**src/rtl/rtc_calendar_core.sv**
```systemverilog
// rtc_calendar_core: prescaled hh:mm:ss clock with day/month calendar, checked field writes and 12/24h view.
// Alarm registers and the alarm_hit pulse exist only when RTC_ALARM_EN is defined.
module rtc_calendar_core #(
  parameter int TICK_DIV = 65536,
  parameter int DIV_W    = 16
) (
  input  logic       clock,
  input  logic       reset,
  input  logic       run,
  input  logic       mode12,
  input  logic       set_valid,
  input  logic [2:0] set_sel,
  input  logic [5:0] set_value,
  output logic       set_err,
  output logic       tick,
  output logic [5:0] sec,
  output logic [5:0] min,
  output logic [4:0] hour,
  output logic [4:0] hour_disp,
  output logic       pm,
  output logic [4:0] day,
  output logic [3:0] month,
  output logic       alarm_hit
);

  logic [DIV_W-1:0] presc;
  logic             wr_ok, wr_acc, tick_adv;
  logic             sec_wrap, min_wrap, hour_wrap, day_wrap, carry_day;
  logic [5:0]       nxt_sec, nxt_min;
  logic [4:0]       nxt_hour, nxt_day, new_len;
  logic [3:0]       nxt_month;

`ifdef RTC_ALARM_EN
  logic [4:0]       alarm_hour;
  logic [5:0]       alarm_min;
`endif

  function automatic logic [4:0] month_len(input logic [3:0] m);
    case (m)
      4'd2:                     return 5'd28;
      4'd4, 4'd6, 4'd9, 4'd11:  return 5'd30;
      default:                  return 5'd31;
    endcase
  endfunction

  assign tick     = run && (presc == DIV_W'(TICK_DIV - 1));
  assign new_len  = month_len(set_value[3:0]);
  assign wr_acc   = set_valid && wr_ok;
  // An accepted write owns the fields this edge; the coincident tick only pulses.
  assign tick_adv = tick && !wr_acc;

  always_comb begin
    wr_ok = 1'b0;
    case (set_sel)
      3'd0, 3'd1: wr_ok = (set_value <= 6'd59);
      3'd2:       wr_ok = (set_value <= 6'd23);
      3'd3:       wr_ok = (set_value != 6'd0) && (set_value <= {1'b0, month_len(month)});
      3'd4:       wr_ok = (set_value != 6'd0) && (set_value <= 6'd12);
`ifdef RTC_ALARM_EN
      3'd5:       wr_ok = (set_value <= 6'd23);
      3'd6:       wr_ok = (set_value <= 6'd59);
`endif
      default:    wr_ok = 1'b0;
    endcase
  end

  always_comb begin
    sec_wrap  = (sec == 6'd59);
    min_wrap  = (min == 6'd59);
    hour_wrap = (hour == 5'd23);
    day_wrap  = (day == month_len(month));
    carry_day = sec_wrap && min_wrap && hour_wrap;
    nxt_sec   = sec_wrap ? 6'd0 : sec + 6'd1;
    nxt_min   = min;
    nxt_hour  = hour;
    nxt_day   = day;
    nxt_month = month;
    if (sec_wrap) nxt_min = min_wrap ? 6'd0 : min + 6'd1;
    if (sec_wrap && min_wrap) nxt_hour = hour_wrap ? 5'd0 : hour + 5'd1;
    if (carry_day) nxt_day = day_wrap ? 5'd1 : day + 5'd1;
    if (carry_day && day_wrap) nxt_month = (month == 4'd12) ? 4'd1 : month + 4'd1;
  end

  always_ff @(posedge clock) begin
    if (!reset) begin
      presc   <= '0;
      sec     <= 6'd0;
      min     <= 6'd0;
      hour    <= 5'd0;
      day     <= 5'd1;
      month   <= 4'd1;
      set_err <= 1'b0;
    end else begin
      set_err <= set_valid && !wr_ok;
      if (run) presc <= tick ? '0 : presc + DIV_W'(1);
      if (wr_acc) begin
        case (set_sel)
          3'd0: begin
            sec   <= set_value;
            presc <= '0;
          end
          3'd1: min  <= set_value;
          3'd2: hour <= set_value[4:0];
          3'd3: day  <= set_value[4:0];
          3'd4: begin
            month <= set_value[3:0];
            if (day > new_len) day <= new_len;
          end
          default: ;
        endcase
      end else if (tick_adv) begin
        sec   <= nxt_sec;
        min   <= nxt_min;
        hour  <= nxt_hour;
        day   <= nxt_day;
        month <= nxt_month;
      end
    end
  end

`ifdef RTC_ALARM_EN
  always_ff @(posedge clock) begin
    if (!reset) begin
      alarm_hour <= 5'd0;
      alarm_min  <= 6'd0;
      alarm_hit  <= 1'b0;
    end else begin
      // Only a tick landing on hh:mm:00 fires; writing the matching time does not.
      alarm_hit <= tick_adv && (nxt_sec == 6'd0) && (nxt_min == alarm_min) && (nxt_hour == alarm_hour);
      if (wr_acc && set_sel == 3'd5) alarm_hour <= set_value[4:0];
      if (wr_acc && set_sel == 3'd6) alarm_min  <= set_value;
    end
  end
`else
  assign alarm_hit = 1'b0;
`endif

  always_comb begin
    hour_disp = hour;
    pm        = 1'b0;
    if (mode12) begin
      pm = (hour >= 5'd12);
      if (hour == 5'd0)      hour_disp = 5'd12;
      else if (hour > 5'd12) hour_disp = hour - 5'd12;
    end
  end

endmodule
```
**config.mk**
```make
export PLATFORM = ihp-sg13g2
export DESIGN_NAME = rtc_calendar_core
export DESIGN_NICKNAME = d
export VERILOG_FILES = /design/src/rtl/rtc_calendar_core.sv
export SDC_FILE = /design/constraint.sdc
export NUM_CORES = 1
export LEC_CHECK = 0
export ABC_AREA = 1
export BUFFER_PORTS_ARGS = -buffer_cell sg13g2_buf_2
export CAP_MARGIN = 20
export CORE_UTILIZATION = 39
export CTS_CLUSTER_DIAMETER = 40
export DETAILED_ROUTE_END_ITERATION = 8
export SYNTH_ARGS = -nofsm -noshare
export SYNTH_HDL_FRONTEND = slang
export SYNTH_SLANG_ARGS = --single-unit
```
**constraint.sdc**
```tcl
create_clock -name clock -period 1.82 [get_ports clock]
set_clock_uncertainty 0.2 [all_clocks]
set_input_delay 0.091 -clock clock [delete_from_list [all_inputs] [get_ports clock]]
set_output_delay 0.091 -clock clock [all_outputs]
set_load 0.05 [all_outputs]
```
**ihp-sg13g2_excerpts/config.mk**
```make
# Some lines of ihp-sg13g2/config.mk
# The design's config.mk overrides what is set with ?=.
export DONT_USE_CELLS += \
sg13g2_lgcp_1 \
sg13g2_sighold \
sg13g2_slgcp_1 \
sg13g2_dfrbp_2
export IO_PLACER_V ?= Metal2
export IO_PLACER_H ?= Metal3
export CORE_MARGIN ?= 17.5
export PLACE_DENSITY ?= 0.65
export MIN_ROUTING_LAYER    ?= Metal2
export MAX_ROUTING_LAYER    ?= Metal5
```
**ihp-sg13g2_excerpts/tech.lef**
```lef
# Some lines of ihp-sg13g2/lef/sg13g2_tech.lef
LAYER Metal2
  TYPE ROUTING ;
  DIRECTION VERTICAL ;
  PITCH 0.48 ;
  WIDTH 0.20 ;
END Metal2
LAYER Metal3
  TYPE ROUTING ;
  DIRECTION HORIZONTAL ;
  PITCH 0.42 ;
  WIDTH 0.20 ;
END Metal3
LAYER Metal4
  TYPE ROUTING ;
  DIRECTION VERTICAL ;
  PITCH 0.48 ;
  WIDTH 0.20 ;
END Metal4
LAYER Metal5
  TYPE ROUTING ;
  DIRECTION HORIZONTAL ;
  PITCH 0.42 ;
  WIDTH 0.20 ;
END Metal5
# Some lines of ihp-sg13g2/lef/sg13g2_stdcell.lef
SITE CoreSite
  CLASS CORE ;
  SIZE 0.48 BY 3.78 ;
END CoreSite
```
**ihp-sg13g2_excerpts/setRC.tcl**
```tcl
# Some lines of ihp-sg13g2/setRC.tcl
# Resistance in kohm and capacitance in pF, per um of wire. Final timing uses extracted values instead.
set_layer_rc -layer Metal2 -resistance 2.53519E-03 -capacitance 1.69121E-04
set_layer_rc -layer Metal3 -resistance 1.54329E-03 -capacitance 1.82832E-04
set_layer_rc -layer Metal4 -resistance 6.31424E-04 -capacitance 1.66454E-04
set_layer_rc -layer Metal5 -resistance 6.84051E-04 -capacitance 8.57431E-05
set_wire_rc -signal -resistance 2.07259E-03 -capacitance 1.73072E-04
set_wire_rc -clock -resistance 2.48603E-03 -capacitance 1.44812E-04
```
**ihp-sg13g2_excerpts/cells.lib**
```liberty
/* Excerpt of the cell library that the flow read, with its values unchanged. Cells: for some kinds
   of gate, the type with the most instances after synthesis. It also covers part of the worst setup
   path after synthesis. Delay tables are given for some arcs of that path, cut to the rows and
   columns near its slews and loads. Other cells, attributes and tables are omitted. */
/* ihp-sg13g2/lib/sg13g2_stdcell_typ_1p20V_25C.lib */
library (sg13g2_stdcell_typ_1p20V_25C) {
  delay_model : table_lookup;
  capacitive_load_unit (1,pf);
  leakage_power_unit : "1pW";
  time_unit : "1ns";
  voltage_unit : "1V";
  input_threshold_pct_fall : 50;
  input_threshold_pct_rise : 50;
  nom_temperature : 25;
  nom_voltage : 1.2;
  output_threshold_pct_fall : 50;
  output_threshold_pct_rise : 50;
  slew_lower_threshold_pct_fall : 20;
  slew_lower_threshold_pct_rise : 20;
  slew_upper_threshold_pct_fall : 80;
  slew_upper_threshold_pct_rise : 80;
  operating_conditions (sg13g2_stdcell_typ_1p20V_25C) {
    process : 1;
    temperature : 25;
    voltage : 1.2;
  }
  lu_table_template (TIMING_DELAY_7x7ds1) {
    variable_1 : input_net_transition;
    variable_2 : total_output_net_capacitance;
  }
  cell (sg13g2_dfrbpq_1) {
    area : 48.9888;
    cell_leakage_power : 510.516;
    pin (Q) {
      direction : "output";
      function : "IQ";
      max_capacitance : 0.3;
      timing () {
        related_pin : "CLK";
        timing_sense : non_unate;
        timing_type : rising_edge;
        cell_rise (TIMING_DELAY_7x7ds1) {
          index_1 ("0.0186, 0.0966, 0.174");
          index_2 ("0.001, 0.0234");
          values ( \
            "0.156312, 0.221556", \
            "0.193883, 0.259702", \
            "0.219552, 0.28525" \
          );
        }
      }
    }
    pin (CLK) {
      direction : "input";
      capacitance : 0.00276968;
    }
    pin (D) {
      direction : "input";
      capacitance : 0.00141962;
    }
    pin (RESET_B) {
      direction : "input";
      capacitance : 0.00508666;
    }
    ff (IQ,IQN) {
      clear : "RESET_B'";
      clocked_on : "CLK";
      next_state : "D";
    }
  }
  cell (sg13g2_inv_1) {
    area : 5.4432;
    cell_leakage_power : 63.0032;
    pin (Y) {
      direction : "output";
      function : "!(A)";
      max_capacitance : 0.3;
    }
    pin (A) {
      direction : "input";
      capacitance : 0.00286745;
    }
  }
  cell (sg13g2_nand2_1) {
    area : 7.2576;
    cell_leakage_power : 81.2456;
    pin (Y) {
      direction : "output";
      function : "!(A*B)";
      max_capacitance : 0.3;
    }
    pin (A) {
      direction : "input";
      capacitance : 0.00288593;
    }
    pin (B) {
      direction : "input";
      capacitance : 0.00297812;
    }
  }
  cell (sg13g2_nand2_2) {
    area : 10.8864;
    pin (Y) {
      direction : "output";
      function : "!(A*B)";
      max_capacitance : 0.6;
      timing () {
        related_pin : "A";
        timing_sense : negative_unate;
        timing_type : combinational;
        cell_rise (TIMING_DELAY_7x7ds1) {
          index_1 ("0.0186, 0.0966, 0.174, 0.3294");
          index_2 ("0.001, 0.0468, 0.078");
          values ( \
            "0.0204448, 0.0866931, 0.130066", \
            "0.0389719, 0.129352, 0.17423", \
            "0.0479238, 0.162963, 0.213153", \
            "0.0586559, 0.215349, 0.278572" \
          );
        }
        cell_fall (TIMING_DELAY_7x7ds1) {
          index_1 ("0.0186, 0.0966, 0.174");
          index_2 ("0.001, 0.0468, 0.078");
          values ( \
            "0.027759, 0.128487, 0.194985", \
            "0.0486642, 0.169885, 0.237191", \
            "0.0604594, 0.205843, 0.277278" \
          );
        }
      }
      timing () {
        related_pin : "B";
        timing_sense : negative_unate;
        timing_type : combinational;
        cell_fall (TIMING_DELAY_7x7ds1) {
          index_1 ("0.0186, 0.0966");
          index_2 ("0.001, 0.0468");
          values ( \
            "0.0335398, 0.133185", \
            "0.0573555, 0.170153" \
          );
        }
      }
    }
    pin (A) {
      direction : "input";
      capacitance : 0.00559162;
    }
    pin (B) {
      direction : "input";
      capacitance : 0.00571313;
    }
  }
  cell (sg13g2_nand4_1) {
    area : 10.8864;
    pin (Y) {
      direction : "output";
      function : "!(A*B*C*D)";
      max_capacitance : 0.3;
      timing () {
        related_pin : "B";
        timing_sense : negative_unate;
        timing_type : combinational;
        cell_fall (TIMING_DELAY_7x7ds1) {
          index_1 ("0.0186, 0.0966");
          index_2 ("0.001, 0.0234");
          values ( \
            "0.0712232, 0.249198", \
            "0.0971045, 0.281225" \
          );
        }
      }
    }
    pin (A) {
      direction : "input";
      capacitance : 0.00287103;
    }
    pin (B) {
      direction : "input";
      capacitance : 0.00301034;
    }
    pin (C) {
      direction : "input";
      capacitance : 0.00302907;
    }
    pin (D) {
      direction : "input";
      capacitance : 0.00299934;
    }
  }
  cell (sg13g2_nor2_1) {
    area : 7.2576;
    cell_leakage_power : 82.9235;
    pin (Y) {
      direction : "output";
      function : "!(A+B)";
      max_capacitance : 0.3;
    }
    pin (A) {
      direction : "input";
      capacitance : 0.00304068;
    }
    pin (B) {
      direction : "input";
      capacitance : 0.00291906;
    }
  }
  cell (sg13g2_nor2b_2) {
    area : 12.7008;
    pin (Y) {
      direction : "output";
      function : "!(A+!B_N)";
      max_capacitance : 0.6;
      timing () {
        related_pin : "A";
        timing_sense : negative_unate;
        timing_type : combinational;
        cell_rise (TIMING_DELAY_7x7ds1) {
          index_1 ("0.0186, 0.0966, 0.174");
          index_2 ("0.001, 0.0468");
          values ( \
            "0.0307219, 0.166918", \
            "0.0513053, 0.202243", \
            "0.0617032, 0.235822" \
          );
        }
      }
    }
    pin (A) {
      direction : "input";
      capacitance : 0.00567165;
    }
    pin (B_N) {
      direction : "input";
      capacitance : 0.00268047;
    }
  }
  cell (sg13g2_nor3_2) {
    area : 16.3296;
    pin (Y) {
      direction : "output";
      function : "!(A+B+C)";
      max_capacitance : 0.6;
      timing () {
        related_pin : "C";
        timing_sense : negative_unate;
        timing_type : combinational;
        cell_rise (TIMING_DELAY_7x7ds1) {
          index_1 ("0.0186, 0.0966, 0.174");
          index_2 ("0.001, 0.0468, 0.078");
          values ( \
            "0.0462979, 0.253526, 0.390759", \
            "0.0695274, 0.282839, 0.420789", \
            "0.0837911, 0.313448, 0.451341" \
          );
        }
      }
    }
    pin (A) {
      direction : "input";
      capacitance : 0.00575969;
    }
    pin (B) {
      direction : "input";
      capacitance : 0.0057518;
    }
    pin (C) {
      direction : "input";
      capacitance : 0.00557185;
    }
  }
}
```
Use of the excerpt's cells after synthesis
Cells by type: nand2_1 (count 77, area of all instances 558.8 um^2); nor2_1 (count 61, area of all instances 442.7 um^2); inv_1 (count 51, area of all instances 277.6 um^2); dfrbpq_1 (count 43, area of all instances 2106.5 um^2); nand4_1 (count 8, area of all instances 87.1 um^2); nand2_2 (count 7, area of all instances 76.2 um^2); nor3_2 (count 2, area of all instances 32.7 um^2); nor2b_2 (count 2, area of all instances 25.4 um^2); other types (20) (count 171, area of all instances 1620.2 um^2); total (count 422, area of all instances 5227.2 um^2).

Worst setup path after synthesis, arc by arc
No wires, ideal clock.

Path type: reg-to-reg. Clock arrival at the launching flip-flop: 0.0000 ns.

Arc by arc: dfrbpq_1 (pins CLK to Q, transitions rise to rise, input slew 0.0000 ns, load 0.0090 pF, arc delay 0.1704 ns); nand2_2 (pins B to Y, transitions rise to fall, input slew 0.0476 ns, load 0.0083 pF, arc delay 0.0591 ns); nor2b_2 (pins A to Y, transitions fall to rise, input slew 0.0395 ns, load 0.0151 pF, arc delay 0.0793 ns); nand4_1 (pins B to Y, transitions rise to fall, input slew 0.0823 ns, load 0.0111 pF, arc delay 0.1745 ns); nor3_2 (pins C to Y, transitions fall to rise, input slew 0.1601 ns, load 0.0118 pF, arc delay 0.1346 ns); nand4_1 (pins A to Y, transitions rise to fall, input slew 0.1278 ns, load 0.0111 pF, arc delay 0.1770 ns); nor3_2 (pins C to Y, transitions fall to rise, input slew 0.1668 ns, load 0.0616 pF, arc delay 0.3759 ns); nand3_1 (pins A to Y, transitions rise to fall, input slew 0.4145 ns, load 0.0112 pF, arc delay 0.2166 ns); nand2_2 (pins A to Y, transitions fall to rise, input slew 0.1765 ns, load 0.0279 pF, arc delay 0.1160 ns); nand2_2 (pins A to Y, transitions rise to fall, input slew 0.0934 ns, load 0.0055 pF, arc delay 0.0596 ns); nand2_2 (pins A to Y, transitions fall to rise, input slew 0.0426 ns, load 0.0027 pF, arc delay 0.0289 ns); nor2b_2 (pins B_N to Y, transitions rise to rise, input slew 0.0386 ns, load 0.0014 pF, arc delay 0.0895 ns).

Arrival: 1.6817 ns. Data required time: 1.5005 ns. Slack: -0.1812 ns.

==> impl_metrics.ini <==
[final_layout]
fill_cells = 790
final_layout_size_suffix_gt1_frac = 0.208
syn_to_final_growth_pct = 31.2
final_area_um2 = 6860
diodes = 0
final_cell_count_no_fill = 587
nNetsFinal = 596

[power_and_ir_drop]
p_per_area_nw_per_um2 = 278
leakage_nw = 416
fin_total_pwr_mw = 1.91
peakVddDrop_v = 0.00800

[global_routing]
grt_util_metal4 = 0.000204
grt_util_metal3 = 0.110
antenna_found_initial = 0
busiest_layer = Metal2
grt_util_metal2 = 0.169
grt_usage = 0.0683
overflow = 0
grt_max_degree = 9
grt_pass1_vias = 3054
grt_first_pass_wirelength_mm = 17.7

[routing]
dr.pass1.iters = 4
num_vias = 3069
first_iter_violations = 138
viasPerCell = 5.23
avgRoutedWirePerCell_um = 19.2
routed_wl_mm = 11.3
ant_nets = 0
drc = 0

[placed_design]
place_ws_ns = -0.123
gp_congestion = 0.485
placed_cells = 549
port_buffers = 47
placed_area_um2 = 6260
dp_hpwl_mm = 8.79

[logic_synthesis]
synth_seq_area_share = 0.403
synth_top_area_frac = 0.403
synth_largest_area_cell = dfrbpq_1
syn_inst = 422
synth_common_cells = nand2_1 (77), nor2_1 (61), inv_1 (51)
synthesis.area_um2 = 5230
synth-main-ff-cell = dfrbpq_1
yosysMostFrequentCell = nand2_1
ys_types = 28
synth_seq_cells = 43
ys_warn_count = 1
syn_avg_cell_area_um2 = 12.4
netlist_top_cells_area = dfrbpq_1 (40%), nand2_1 (11%), nor2_1 (8.5%)

[timing]
fmax_ghz = 0.552
finalCriticalPeriod_ns = 1.81
rsz0062_at_grt = yes
slew_headroom = 0.915
drv_fanout = 0
fin_tns_setup_ns = 0
hold_viol_final = 0
setup_viol = 0
final_max_slew_viol_count = 0
min_period_over_period = 0.995
tightest_slew_ns = 0.213
setup_ws_ns = 0.00830

[clock_tree]
clkSlewWorstSetupHoldPaths_ns = 0.05
cts_buffers = 9
cts_sinks = 43
cts_tree = built
cts_max_level = 3
clockBufferDepth = 2
cts.root.buffer_cell = buf_4
clock_latency_ns = 0.23

[critical_path]
worstPathArrival_ns = 1.72
worst_setup_path_end_kind = flop
critPathKind = primary input to flop
cp_data_required_time_ns = 1.73
cp-start-kind = primary input
critPathMaxFanout = 8

[min_path]
hold_path_class = primary input to flop

[run]
drv_cap = 0

[floorplanning]
die_w_um = 151
n_tap_cell = 0
start_util = 0.400
chipHeight_um = 151
core_area_um2 = 13100
rows = 30
num_io_pins = 49
dieArea_um2 = 22700

[status]
status = complete, no violations
==> state kept, by name (all words and copies together) (netlist names) <==
signal   cells
set_err      1
month        4
hour         5
presc       16
day          5
sec          6
min          6
==> worst paths after layout <==
| kind | from | to | slack [ns] | depth (start not counted) |
|---|---|---|---|---|
| setup / recovery | set_value[4] | min[1] | 0.008 | 15 |
| hold / removal | run | presc[1] | 0.02 | 5 |
| setup reg to reg | presc[3] | min[1] | 0.05 | 11 |
| hold reg to reg | presc[12] | presc[12] | 0.10 | 2 |
==> metrics by stage <==
step                 util  hold slack (ns)
floorplan               -         -0.00862
global placement    0.479           0.0807
detailed placement  0.479           0.0858
CTS                 0.506           0.0133
global route        0.525           0.0297
finish              0.525           0.0171
==> critical path, stage by stage <==
cell,delay [ns]
dlygate4sd3_1,0.35
buf_2,0.11
nand3_1,0.17
a21oi_2,0.10
nand2_2,0.07
nand2_1,0.04
nand2_1,0.06
nand2_2,0.05
nand2_2,0.06
nand2_2,0.07
buf_8,0.09
nand2_2,0.08
a21oi_2,0.20
nand2b_1,0.10
a21oi_1,0.07
==> final cells by class <==
type,count,area (um^2),area share
inverters,51,288,0.0421
flip-flops and latches,43,2120,0.309
repair buffers,118,1090,0.160
clock inverters,5,27.2,0.00397
tie cells,44,319,0.0466
clock buffers,11,145,0.0212
multi-input cells,315,2870,0.418
==> layer usage <==
metal   share of wire  routed length, um  vias to the layer above
Metal3           0.44               5000                       58
Metal4          0.035                395                        0
Metal1              -                  -                     1691
Metal5              0                  0                        -
Metal2           0.52               5860                     1320
==> placed cells by master (no fill, tap or decap), types with 26 or more instances in the layout <==
cell type and instances:
nor2_1 54, a21oi_1 30, dfrbpq_1 38, nor3_1 26, nand2_1 62, tiehi 43
inv_1 52, buf_2 56, o21ai_1 26, nand3_1 32, buf_1 52
==> logic make-up after synthesis <==
family | count (synthesis) | synth area share
flip-flops | 43 | 0.403
XOR/XNOR | 12 | 0.0333
AND/OR/NAND/NOR | 239 | 0.379
other | 2 | 0.00278
AO/OA/AOI/OAI | 64 | 0.113
buffers and inverters | 62 | 0.0691
==> what timing repair did <==
item                       4_1_cts  5_1_grt
pin swaps                        1       17
hold endpoints to repair        14        0
setup buffers                    4       12
gates cloned                     0        0
hold buffers                     7        0
resized for setup                9       40
setup endpoints to repair       23       41
==> power by group <==
| part | switching, mW | internal [mW] | total, mW |
|---|---|---|---|
| logic | 0.116 | 0.0706 | 0.187 |
| registers | 0.00585 | 1.28 | 1.29 |
| clock network | 0.230 | 0.203 | 0.433 |
| total | 0.352 | 1.55 | 1.91 |
Power figures use the tool's default switching activity.
